===== src/rtl/cog_vidx.sv =====
// cog_vidx: waitvid-style video shifter with a 2-deep frame FIFO, pixel/frame counters and grouped pin drive
module cog_vidx #(
  parameter int PIX_W   = 32,
  parameter int COLOR_W = 128,
  parameter int GROUPS  = 4
) (
  input  logic                  clk_cog,
  input  logic                  res,
  input  logic                  tick,
  input  logic                  setvid,
  input  logic                  setscl,
  input  logic [31:0]           data,
  input  logic                  wv_valid,
  output logic                  wv_ready,
  input  logic [PIX_W-1:0]      pixel,
  input  logic [COLOR_W-1:0]    color,
  output logic [8*GROUPS-1:0]   pin_out,
  output logic                  underrun,
  output logic                  busy
);
  localparam int GW = $clog2(GROUPS);
  localparam int EW = PIX_W + COLOR_W;
  logic [31:0] vid_q, vid_d, scl_q, scl_d;
  logic [EW-1:0] fifo_q [2];
  logic [EW-1:0] fifo_d [2];
  logic [1:0] count_q, count_d, slot;
  logic [PIX_W-1:0] pixels_q, pixels_d, last_q, last_d, shifted;
  logic [COLOR_W-1:0] colors_q, colors_d, col_sh;
  logic [7:0] discrete_q, discrete_d, cnt_q, cnt_d, masked;
  logic [11:0] set_q, set_d;
  logic underrun_q, underrun_d;
  logic en, have, new_set, new_cnt, push, pop;
  logic [1:0] bsel;
  logic [3:0] idx;
  logic [GW-1:0] gsel;
  logic unused_ok;
  assign en = (vid_q[30:29] != 2'b00) && !res;
  assign bsel = vid_q[28:27];
  assign gsel = vid_q[8+GW:9];
  assign wv_ready = en && !count_q[1];
  assign busy = count_q != 2'd0;
  assign underrun = underrun_q;
  assign masked = discrete_q & vid_q[7:0];
  assign unused_ok = ^{vid_q[31], vid_q[26:9+GW], scl_q[31:20]};
  always_comb begin
    have = count_q != 2'd0;
    new_set = en && tick && set_q == 12'd1;
    new_cnt = en && tick && cnt_q == 8'd1;
    pop = new_set && have;
    push = wv_valid && wv_ready;
    idx = bsel == 2'd0 ? {3'b000, pixels_q[0]} : bsel == 2'd1 ? {2'b00, pixels_q[1:0]} : pixels_q[3:0];
    shifted = bsel == 2'd0 ? {pixels_q[PIX_W-1], pixels_q[PIX_W-1:1]} :
              bsel == 2'd1 ? {pixels_q[PIX_W-1 -: 2], pixels_q[PIX_W-1:2]} :
                             {pixels_q[PIX_W-1 -: 4], pixels_q[PIX_W-1:4]};
    // entries past the end of the table shift out to zero
    col_sh = colors_q >> {idx, 3'b000};
    vid_d = setvid ? data : vid_q;
    scl_d = setscl ? data : scl_q;
    fifo_d[0] = pop ? fifo_q[1] : fifo_q[0];
    fifo_d[1] = fifo_q[1];
    slot = count_q - 2'(pop);
    if (push && !slot[0]) fifo_d[0] = {pixel, color};
    if (push && slot[0]) fifo_d[1] = {pixel, color};
    count_d = en ? count_q + 2'(push) - 2'(pop) : 2'd0;
    // an empty FIFO at a boundary replays the last frame as it was loaded
    pixels_d = new_set ? (have ? fifo_q[0][EW-1 -: PIX_W] : last_q) : new_cnt ? shifted : pixels_q;
    last_d = pop ? fifo_q[0][EW-1 -: PIX_W] : last_q;
    colors_d = pop ? fifo_q[0][COLOR_W-1:0] : colors_q;
    set_d = !en ? 12'd1 : new_set ? scl_q[11:0] : tick ? set_q - 12'd1 : set_q;
    cnt_d = !en ? 8'd1 : (new_set || new_cnt) ? scl_q[19:12] : tick ? cnt_q - 8'd1 : cnt_q;
    discrete_d = (en && tick) ? col_sh[7:0] : discrete_q;
    underrun_d = (new_set && !have) || (underrun_q && !setvid);
  end
  for (genvar g = 0; g < GROUPS; g++) begin : g_pins
    assign pin_out[8*g +: 8] = (en && gsel == GW'(g)) ? masked : 8'h00;
  end
  always_ff @(posedge clk_cog) begin
    if (res) begin
      vid_q <= '0;
      scl_q <= '0;
      fifo_q[0] <= '0;
      fifo_q[1] <= '0;
      count_q <= '0;
      pixels_q <= '0;
      last_q <= '0;
      colors_q <= '0;
      discrete_q <= '0;
      set_q <= 12'd1;
      cnt_q <= 8'd1;
      underrun_q <= 1'b0;
    end else begin
      vid_q <= vid_d;
      scl_q <= scl_d;
      fifo_q[0] <= fifo_d[0];
      fifo_q[1] <= fifo_d[1];
      count_q <= count_d;
      pixels_q <= pixels_d;
      last_q <= last_d;
      colors_q <= colors_d;
      discrete_q <= discrete_d;
      set_q <= set_d;
      cnt_q <= cnt_d;
      underrun_q <= underrun_d;
    end
  end
endmodule

===== config.mk =====
export PLATFORM = asap7
export DESIGN_NAME = cog_vidx
export DESIGN_NICKNAME = d
export VERILOG_FILES = /design/src/rtl/cog_vidx.sv
export SDC_FILE = /design/constraint.sdc
export NUM_CORES = 1
export LEC_CHECK = 0
export ABC_AREA = 1
export BUFFER_PORTS_ARGS = -buffer_cell BUFx2_ASAP7_75t_R
export CAP_MARGIN = 0
export CELL_PAD_IN_SITES_DETAIL_PLACEMENT = 0
export CELL_PAD_IN_SITES_GLOBAL_PLACEMENT = 1
export CORE_AREA = 1 1 39.6 30.2
export CORNER = WC
export DETAILED_ROUTE_END_ITERATION = 8
export DIE_AREA = 0 0 40.6 31.2
export GPL_TIMING_DRIVEN = 0
export PLACE_DENSITY_LB_ADDON = 0.05
export SYNTH_ARGS = -nofsm -noshare
export SYNTH_HDL_FRONTEND = slang
export SYNTH_SLANG_ARGS = --single-unit

===== constraint.sdc =====
# times in ps, capacitances in fF
create_clock -name clk_cog -period 1318 [get_ports clk_cog]
set_clock_uncertainty 20 [all_clocks]
set_input_delay 197.7 -clock clk_cog [delete_from_list [all_inputs] [get_ports clk_cog]]
set_output_delay 197.7 -clock clk_cog [all_outputs]
set_load 0.5 [all_outputs]

==> results of run 1 <==
==> power breakdown <==
part	switching (uW)	internal, uW	leakage [uW]	total (uW)
logic	80.9	45.2	4.71	131
registers	6.79	427	1.48	436
clock network	150	199	0.347	349
total	238	671	6.54	915
==> sequential cells by signal (all words and copies together), names as in the netlist <==
name	flops
cnt_q	8
colors_q	128
count_q	2
discrete_q	8
fifo_q	320
last_q	32
pixels_q	32
scl_q	20
set_q	12
underrun	1
vid_q	14
==> synth_stat cells <==
| master | instances |
|---|---|
| DFFHQNx1 | 577 |
| OAI21x1 | 528 |
| INVx1 | 484 |
| AOI21x1 | 391 |
| BUFx2 | 346 |
| NAND2x1 | 300 |
| OA21x2 | 207 |
| NAND3x1 | 163 |
| AO21x1 | 137 |
| OA211x2 | 110 |
| NOR2x1 | 101 |
| AND3x1 | 58 |
| AND2x2 | 44 |
| OR2x2 | 33 |
| BUFx3 | 32 |
| AO221x1 | 16 |
| AOI22x1 | 15 |
| BUFx5 | 8 |
| AOI221x1 | 7 |
| AND4x1 | 6 |
| BUFx6f | 4 |
| XOR2x2 | 4 |
| AO22x1 | 3 |
| NAND2x2 | 3 |
| OR3x1 | 3 |
| OAI22x1 | 2 |
| XNOR2x2 | 2 |
| AOI211x1 | 1 |
| INVx2 | 1 |
| NOR2x2 | 1 |
| NOR3x1 | 1 |
| OA22x2 | 1 |
==> area by class of cell <==
cell class	count	area, sq um
plain buffers	390	29.54
clock buffers	58	15.80
fillers	5689	618.6
flip-flops and latches	577	168.3
repair buffers	223	16.26
clock inverters	5	0.6707
inverters	485	21.23
multi-input cells	2137	235.7
well taps	268	7.815
==> metal layers <==
metal,part of all wire,global-route usage
M2,0.49,0.2923
M3,0.42,0.1861
M4,0.063,0.02243
M5,0.021,0.01548
M6,0,0
M7,0,0
==> per-stage QoR <==
step	worst slack (ps)	hold slack (ps)	power [uW]	cell area [sq um]
6_report	537.2	57.04	915.5	495.3
5_1_grt	510.0	59.95	940.5	495.3
4_1_cts	527.3	57.94	920.5	495.3
3_5_place_dp	443.2	57.82	580.2	478.8
3_3_place_gp	441.4	56.90	579.0	478.8
2_1_floorplan	675.4	54.51	548.4	454.7
==> layout by cell type (no fill, tap or decap), types with 4 or more instances in the layout <==
master    Yosys  final
NAND2x1     300    300
NOR2x1      101    101
INVx1       484    484
OA21x2      207    207
BUFx5         8      8
OAI21x1     528    528
BUFx2       346    571
OR2x2        33     33
AND2x2       44     44
BUFx24        0      5
BUFx10        0      8
BUFx16f       0     32
NAND3x1     163    163
AND3x1       58     58
AO21x1      137    137
AOI21x1     391    391
XOR2x2        4      4
BUFx6f        4      4
BUFx4f        0      6
AO221x1      16     16
OA211x2     110    110
AND4x1        6      6
DFFHQNx1    577    577
BUFx3        32     32
AOI221x1      7      7
AOI22x1      15     15
BUFx8         0      5
==> worst max-delay path, stage by stage, from the launching register on <==
cell and delay, ps:
DFFHQNx1 73, BUFx2 46, AND2x2 40, INVx1 38, BUFx2 87, BUFx2 89
BUFx2 48
==> kinds of logic (layout without fill, tap and decap cells) <==
| family | after synthesis | in the layout | share of synthesized area |
|---|---|---|---|
| AOI/OAI and AO/OA | 1418 | 1418 | 0.3521 |
| DFF | 577 | 577 | 0.3700 |
| buffers and inverters | 875 | 1161 | 0.1116 |
| and+or+nand+nor | 713 | 713 | 0.1642 |
| xor gates and xnor gates | 6 | 6 | 0.002116 |
==> worst paths after layout <==
path,end,cells after the start,slack (ps),startpoint
max,busy,6,537,count_q[0]
min,fifo_q[0][228],1,57,fifo_q[0][228]
max reg2reg,fifo_q[0][83],11,596,vid_q[30]
min reg2reg,fifo_q[0][228],1,57,fifo_q[0][228]
==> results.tsv, run 1 <==
stage	metric	value	unit
status	status	completed	
cts	clk_latency	136	ps
worst_setup_path	cp.arrival	563	ps
cts	cts_sinks	577	
floorplanning	fp.dieW	40.60	um
pwr	ir_worst_vdd	0.0008812	V
cells_and_area	n_antenna_cell	0	
job	drv_cap	0	
global_route	grt_pass1_wl	16730	um
logic_synthesis	ys_seq_area_frac	0.3700	
logic_synthesis	ys_types	32	
floorplanning	core	0.001114	sq mm
cts	post-cts-setup-buffer-count	0	
logic_synthesis	syn_nets	3787	
pwr	leakage	6.545	uW
logic_synthesis	synth_cells	3589	
timing	fin_setup_tns	0	ps
logic_synthesis	ys_seq_elements	577	
drt	drt_iter0_drc	629	
global_route	grt.overflow.total	0	
logic_synthesis	synth-warning-count	1	
floorplanning	die_h	31.20	um
logic_synthesis	synth_top_area_share	0.3700	
hold_path	min_path_type	flip-flop to flip-flop	
drt	ant_nets	0	
drt	first_pass_iters	6	
global_route	grt_usage	0.1053	
place	placed_cells	4080	
cts	cts_resized	0	
timing	slew_headroom	0.4090	
global_route	grt_pass1_vias	28710	
logic_synthesis	synth.cell_area	454.7	sq um
logic_synthesis	yosysTopAreaCell	DFFHQNx1	
cells_and_area	nNetsFinal	4048	
place	hpwlAfterDp	8870	um
drt	num_vias	31406	
drt	m3_length	4780	um
worst_setup_path	worstPathMaxFanout	10	
timing	fmax	1281	MHz
cells_and_area	drive_above_1_share	0.2792	
drt	drc	0	
drt	wl_m2	5565	um
timing	worstMarginPinSlew	189.1	ps
global_route	grt_start_max_net_pins	24	
floorplanning	num_rows	107	
place	numPortBuffers	223	
cts	root_buffer	BUFx8	
cells_and_area	synthToLayoutAreaGrowth	8.917	%
timing	final-setup-viol-count	0	
logic_synthesis	synth_area_leaders	DFFHQNx1 37%, OAI21x1 14%, AOI21x1 10%	
pwr	power_density	1848	mW/mm^2
worst_setup_path	crit_type	flip-flop to primary output	
timing	grt_setup_unrepaired	false	
floorplanning	ios	233	
timing	min_period	780.8	ps
place	routabilityCongestion	0.5964	
drt	wl_per_cell	2.727	um
drt	drt-total-wl	11300	um
cts	tritoncts	done	
cts	clockBufferDepth	3	
cts	path_clk_slew	23	ps
cells_and_area	post-route-util	0.4446	
floorplanning	fp.dieArea	0.001267	sq mm
worst_setup_path	critPathRequiredTime	1100	ps
timing	slew_viol_final	0	
timing	finalCritPeriodShare	0.5924	
cells_and_area	final_cell_count_no_fill	4143	
worst_setup_path	critPathCaptureType	primary output	
drt	viasPerCell	7.580	
floorplanning	start_util	0.4082	
drt	wl_m4	711	um
logic_synthesis	synth_area_per_cell	0.1267	sq um
worst_setup_path	critPathLaunchType	flip-flop	
timing	hold_viol	0	
cts	postCtsHoldBufs	0	
cts	cts_made_buffers	36	
cts	htree_levels	2	
(Power assumes the default switching activity.)
==> inputs of run 2 (changes only) <==
==> constraint.sdc (replaced) <==
# times in ps, capacitances in fF
create_clock -name clk_cog -period 810 [get_ports clk_cog]
set_clock_uncertainty 20 [all_clocks]
set_input_delay 121.5 -clock clk_cog [delete_from_list [all_inputs] [get_ports clk_cog]]
set_output_delay 121.5 -clock clk_cog [all_outputs]
set_load 0.5 [all_outputs]
==> results.tsv, run 2 (synthesized netlist as in run 1, its figures left out) <==
stage	metric	value	unit
cts	clockBufferDepth	3	
drt	num_vias	32177	
timing	min_period	716.7	ps
pwr	seqPwrFrac	0.473	
floorplanning	fp.dieW	40.60	um
drt	first_pass_iters	6	
cells_and_area	drive_above_1_share	0.3085	
worst_setup_path	r2r_slack	93	ps
cts	postCtsHoldBufs	163	
pwr	p_int	1100	uW
place	pre_cts_slack	11.36	ps
worst_setup_path	critPathLaunchType	flip-flop	
cts	post-cts-setup-buffer-count	0	
cells_and_area	largest_reg_flops	320	
timing	fmax	1395	MHz
status	status	completed	
cts	root_buffer	BUFx8	
drt	drt_iter0_drc	575	
timing	slew_headroom	0.4019	
timing	final-setup-viol-count	0	
cells_and_area	multiInputGateArea	235.7	sq um
cts	cts_sinks	577	
pwr	p_sw_frac	0.2599	
cts	cts_resized	0	
timing	slew_viol_final	0	
pwr	ir_worst_vdd	0.001425	V
hold_path	min_path_type	input port to flip-flop	
pwr	switchingPower	388.8	uW
worst_setup_path	critPathCaptureType	flip-flop	
drt	highest_layer	M5	
cells_and_area	layout_common_cells	735 x BUFx2, 577 x DFFHQNx1, 528 x OAI21x1	
global_route	grt_pass1_wl	16920	um
cts	htree_levels	2	
drt	ant_nets	0	
worst_setup_path	critPathRequiredTime	893	ps
cells_and_area	n_fill_cell	5707	
floorplanning	num_rows	107	
place	numPortBuffers	223	
timing	grt_setup_unrepaired	false	
cts	path_clk_slew	23	ps
global_route	grt_start_max_net_pins	24	
cells_and_area	nNetsFinal	4212	
place	routabilityCongestion	0.5964	
hold_path	min_to	fifo_q[0][186]	
global_route	grt_usage	0.1062	
pwr	leakage	6.699	uW
timing	hold_viol	0	
drt	m3_length	4818	um
cts	clk_latency	136	ps
timing	finalCritPeriodShare	0.8849	
floorplanning	start_util	0.4082	
worst_setup_path	worstPathMaxFanout	10	
timing	worstMarginPinSlew	191.4	ps
pwr	totalPowerFinal	1496	uW
worst_setup_path	r2r-end	fifo_q[0][83]	
drt	drt-total-wl	11350	um
cells_and_area	post-route-util	0.4554	
pwr	p_clk_frac	0.379	
timing	fin_setup_tns	0	ps
pwr	power_density	2949	mW/mm^2
worst_setup_path	crit_type	flip-flop to flip-flop	
place	hpwlAfterDp	8870	um
worst_setup_path	cp.arrival	799	ps
timing	final.setup.worst_slack	93.25	ps
cts	cts_made_buffers	36	
pwr	comb_power_share	0.147	
floorplanning	ios	233	
cells_and_area	layout_commonest_cell	BUFx2	
floorplanning	die_h	31.20	um
drt	wl_per_cell	2.635	um
worst_setup_path	worstRegToRegCells	11	
drt	drc	0	
hold_path	min_path_cells	3	
cells_and_area	reg.largest.list	fifo_q (320), colors_q (128)	
cells_and_area	synthToLayoutAreaGrowth	11.55	%
floorplanning	core	0.001114	sq mm
cells_and_area	n_antenna_cell	0	
timing	holdWs	11.50	ps
job	drv_cap	0	
drt	wl_m4	683	um
cts	tritoncts	done	
cells_and_area	final-seq-area	168.3	sq um
global_route	grt_pass1_vias	29482	
drt	wl_m2	5610	um
floorplanning	fp.dieArea	0.001267	sq mm
cells_and_area	top_register	fifo_q	
global_route	grt.overflow.total	0	
worst_setup_path	r2r-start	vid_q[30]	
drt	viasPerCell	7.471	
hold_path	min-delay-start	color[26]	
## run 2: cell types whose count changed in the layout (fill, tap and decap cells not counted)
cell,before,now
BUFx2,571,735
## run 2: metrics by stage
step / instances / cell area, sq um
after global routing: 4307 / 507.2
after global placement: 4080 / 478.8
final: 4307 / 507.2
after CTS: 4306 / 507.2
after floorplan: 3589 / 454.7
after detailed placement: 4080 / 478.8
## run 2: worst max path at each step
| stage | from | endpoint |
|---|---|---|
| 2_1_floorplan | res | fifo_q[0][79] |
| 3_3_place_gp | res | fifo_q[0][83] |
| 3_5_place_dp | res | fifo_q[0][83] |
| 4_1_cts | vid_q[30] | fifo_q[0][83] |
| 5_1_grt | vid_q[30] | fifo_q[0][88] |
| 6_report | vid_q[30] | fifo_q[0][83] |
## run 2: metal layers
metal | vias to the layer above | global-route usage
M7 | - | 0
M6 | 0 | 0
M5 | 0 | 0.01507
M4 | 200 | 0.02073
M3 | 1349 | 0.1887
M2 | 18030 | 0.2954
M1 | 12598 | -
## run 2: layout make-up
class / instances / area share
Timing Repair Buffer: 387 / 0.05562
Buffer: 390 / 0.05824
Clock inverter: 5 / 0.001322
Sequential cell: 577 / 0.3317
Tap cell: 268 / 0.01541
Multi-Input combinational cell: 2137 / 0.4647
Clock buffer: 58 / 0.03116
Inverter: 485 / 0.04185
## run 2: power by group through the flow
stage	sequential, uW	clock (uW)	combinational [uW]
finish	708	568	220
detailed placement	730	0	210
floorplan	728	0	161
global route	708	597	233
global placement	730	0	208
CTS	708	575	221
## run 2: worst max-delay path: stages (launching register included)
cell	delay [ps]
DFFHQNx1	90
AOI21x1	74
NAND2x2	43
NOR2x2	35
NAND2x2	34
NOR2x1	54
AOI21x1	36
NAND2x1	77
BUFx3	78
BUFx2	74
OAI21x1	30
AOI21x1	21
==> inputs of run 3 (changes only) <==
--- a/config.mk
+++ b/config.mk
@@ -6,7 +6,6 @@
 export NUM_CORES = 1
 export LEC_CHECK = 0
 export ABC_AREA = 1
-export BUFFER_PORTS_ARGS = -buffer_cell BUFx2_ASAP7_75t_R
 export CAP_MARGIN = 0
 export CELL_PAD_IN_SITES_DETAIL_PLACEMENT = 0
 export CELL_PAD_IN_SITES_GLOBAL_PLACEMENT = 1
@@ -14,8 +13,11 @@
 export CORNER = WC
 export DETAILED_ROUTE_END_ITERATION = 8
 export DIE_AREA = 0 0 40.6 31.2
+export DONT_BUFFER_PORTS = 1
 export GPL_TIMING_DRIVEN = 0
+export HOLD_SLACK_MARGIN = 15.0
 export PLACE_DENSITY_LB_ADDON = 0.05
+export SETUP_SLACK_MARGIN = 20.0
 export SYNTH_ARGS = -nofsm -noshare
 export SYNTH_HDL_FRONTEND = slang
 export SYNTH_SLANG_ARGS = --single-unit
==> results.tsv, run 3 (synthesized netlist as in run 1, its figures left out) <==
stage	metric	value	unit
cts	htree_levels	2	
cts	tritoncts	done	
floorplanning	die_h	31.20	um
place	dpl_cell_area	462.5	sq um
cts	root_buffer	BUFx8	
cells_and_area	reg.largest.list	fifo_q (320), colors_q (128)	
drt	ant_nets	0	
pwr	leakage	6.812	uW
drt	drc	0	
cells_and_area	n_antenna_cell	0	
cells_and_area	largest_reg_flops	320	
worst_setup_path	critPathLaunchType	flip-flop	
timing	final.setup.worst_slack	57.06	ps
drt	wl_per_cell	2.589	um
worst_setup_path	crit_chain	AOI21x1 > NAND2x2 > NOR2x2 > NAND2x2 > NOR2x1 > AOI21x1 > NAND2x1 > BUFx3 > BUFx3 > OAI21x1 > BUFx2 > AOI21x1	
timing	slew_viol_final	0	
worst_setup_path	slowest_delay	89	ps
cells_and_area	design_area	517.9	sq um
timing	slew_headroom	0.3925	
cts	cts_resized	0	
worst_setup_path	worstRegToRegCells	12	
worst_setup_path	critPathCaptureType	flip-flop	
job	drv_cap	0	
cells_and_area	top_register	fifo_q	
global_route	grt_pass1_vias	29856	
pwr	p_sw_frac	0.2659	
cts	path_clk_slew	24	ps
global_route	grt_usage	0.1082	
place	routabilityCongestion	0.5892	
hold_path	min_path_cells	3	
timing	final-setup-viol-count	0	
worst_setup_path	cp.arrival	837	ps
drt	num_vias	32971	
cells_and_area	n_fill_cell	5658	
floorplanning	ios	233	
cts	cts_made_buffers	36	
timing	fin_setup_tns	0	ps
cells_and_area	layout_commonest_cell	BUFx2	
floorplanning	core	0.001114	sq mm
pwr	comb_power_share	0.156	
drt	viasPerCell	7.386	
pwr	ir_worst_vdd	0.001543	V
timing	grt_setup_unrepaired	false	
global_route	grt.overflow.total	0	
pwr	power_density	2877	mW/mm^2
worst_setup_path	cp_common_cell	AOI21x1	
drt	drt_iter0_drc	509	
global_route	grt_start_max_net_pins	24	
drt	first_pass_iters	4	
floorplanning	start_util	0.4082	
worst_setup_path	critPathBufInv	3	
cells_and_area	layout_common_cells	893 x BUFx2, 577 x DFFHQNx1, 528 x OAI21x1	
cells_and_area	nNetsFinal	4368	
pwr	p_clk_frac	0.369	
place	pre_cts_slack	58.47	ps
timing	finalCritPeriodShare	0.9296	
cts	post-cts-setup-buffer-count	0	
drt	wl_m4	679	um
cts	clk_latency	135	ps
cts	clockBufferDepth	3	
worst_setup_path	crit_family	simple AND/OR/NAND/NOR gates	
cts	cts_sinks	577	
floorplanning	num_rows	107	
timing	fmax	1328	MHz
floorplanning	fp.dieW	40.60	um
worst_setup_path	worstPathMaxFanout	10	
worst_setup_path	crit_type	flip-flop to flip-flop	
drt	wl_m2	5640	um
place	numPortBuffers	0	
status	status	completed	
timing	hold_viol	0	
pwr	p_int	1087	uW
place	hpwlAfterDp	8833	um
floorplanning	fp.dieArea	0.001267	sq mm
global_route	grt_pass1_wl	17280	um
worst_setup_path	critPathRequiredTime	895	ps
worst_setup_path	slowest_stage	DFFHQNx1	
hold_path	min_path_type	input port to flip-flop	
cells_and_area	drive_above_1_share	0.3344	
cells_and_area	synthToLayoutAreaGrowth	13.89	%
drt	drt-total-wl	11560	um
drt	m3_length	4962	um
timing	min_period	752.9	ps
worst_setup_path	cp_num_cells	12	
pwr	switchingPower	396.1	uW
timing	worstMarginPinSlew	194.4	ps
pwr	seqPwrFrac	0.475	
==> run 3: stage by stage <==
step,total power [uW],util,cells,hold slack (ps)
floorplan,888.6,-,3589,54.51
global placement,916.4,0.4152,3857,57.23
detailed placement,918.3,0.4152,3857,58.08
CTS,1496,0.4649,4464,17.40
global route,1529,0.4649,4464,16.24
finish,1490,0.4649,4464,26.58
==> run 3: path summary, 6_finish.rpt <==
kind	start	to	slack [ps]
worst max-delay path	vid_q[30]	fifo_q[0][144]	57
worst min register to register	fifo_q[0][235]	fifo_q[0][235]	57
worst min-delay path	setvid	vid_q[1]	27
worst max register to register	vid_q[30]	fifo_q[0][144]	57
==> run 3: what timing repair did <==
item | 4_1_cts | 5_1_grt
hold endpoints to repair | 354 | 0
endpoints found under the setup margin | 0 | 0
hold buffers | 543 | 0
==> run 3: cell type report <==
cell class	instances	area, sq um	share of cell area
plain buffers	390	29.54	0.05704
repair buffers	543	39.58	0.07643
inverters	485	21.23	0.04099
clock inverters	11	1.225	0.002365
clock buffers	53	14.55	0.02810
well taps	268	7.815	0.01509
multi-input cells	2137	235.7	0.4551
flip-flops and latches	577	168.3	0.3249
==> run 3: metal layers <==
layer | global-route usage | up-vias | share of wire
M2 | 0.3018 | 18470 | 0.49
M7 | 0 | - | 0
M1 | - | 12911 | -
M6 | 0 | 0 | 0
M4 | 0.01765 | 221 | 0.059
M3 | 0.1938 | 1369 | 0.43
M5 | 0.01627 | 0 | 0.024
==> run 3: power by group through the flow <==
stage               logic [uW]  clock network, uW  registers [uW]
floorplan                  161                  0             728
global placement           186                  0             730
detailed placement         188                  0             730
CTS                        232                556             708
global route               244                577             708
finish                     232                550             708
==> run 3: worst reg2reg max path: stages, from the launching register on <==
cell and delay [ps]:
DFFHQNx1 89, AOI21x1 74, NAND2x2 46, NOR2x2 35, NAND2x2 33, NOR2x1 67
AOI21x1 42, NAND2x1 80, BUFx3 85, BUFx3 81, OAI21x1 22, BUFx2 32
AOI21x1 16
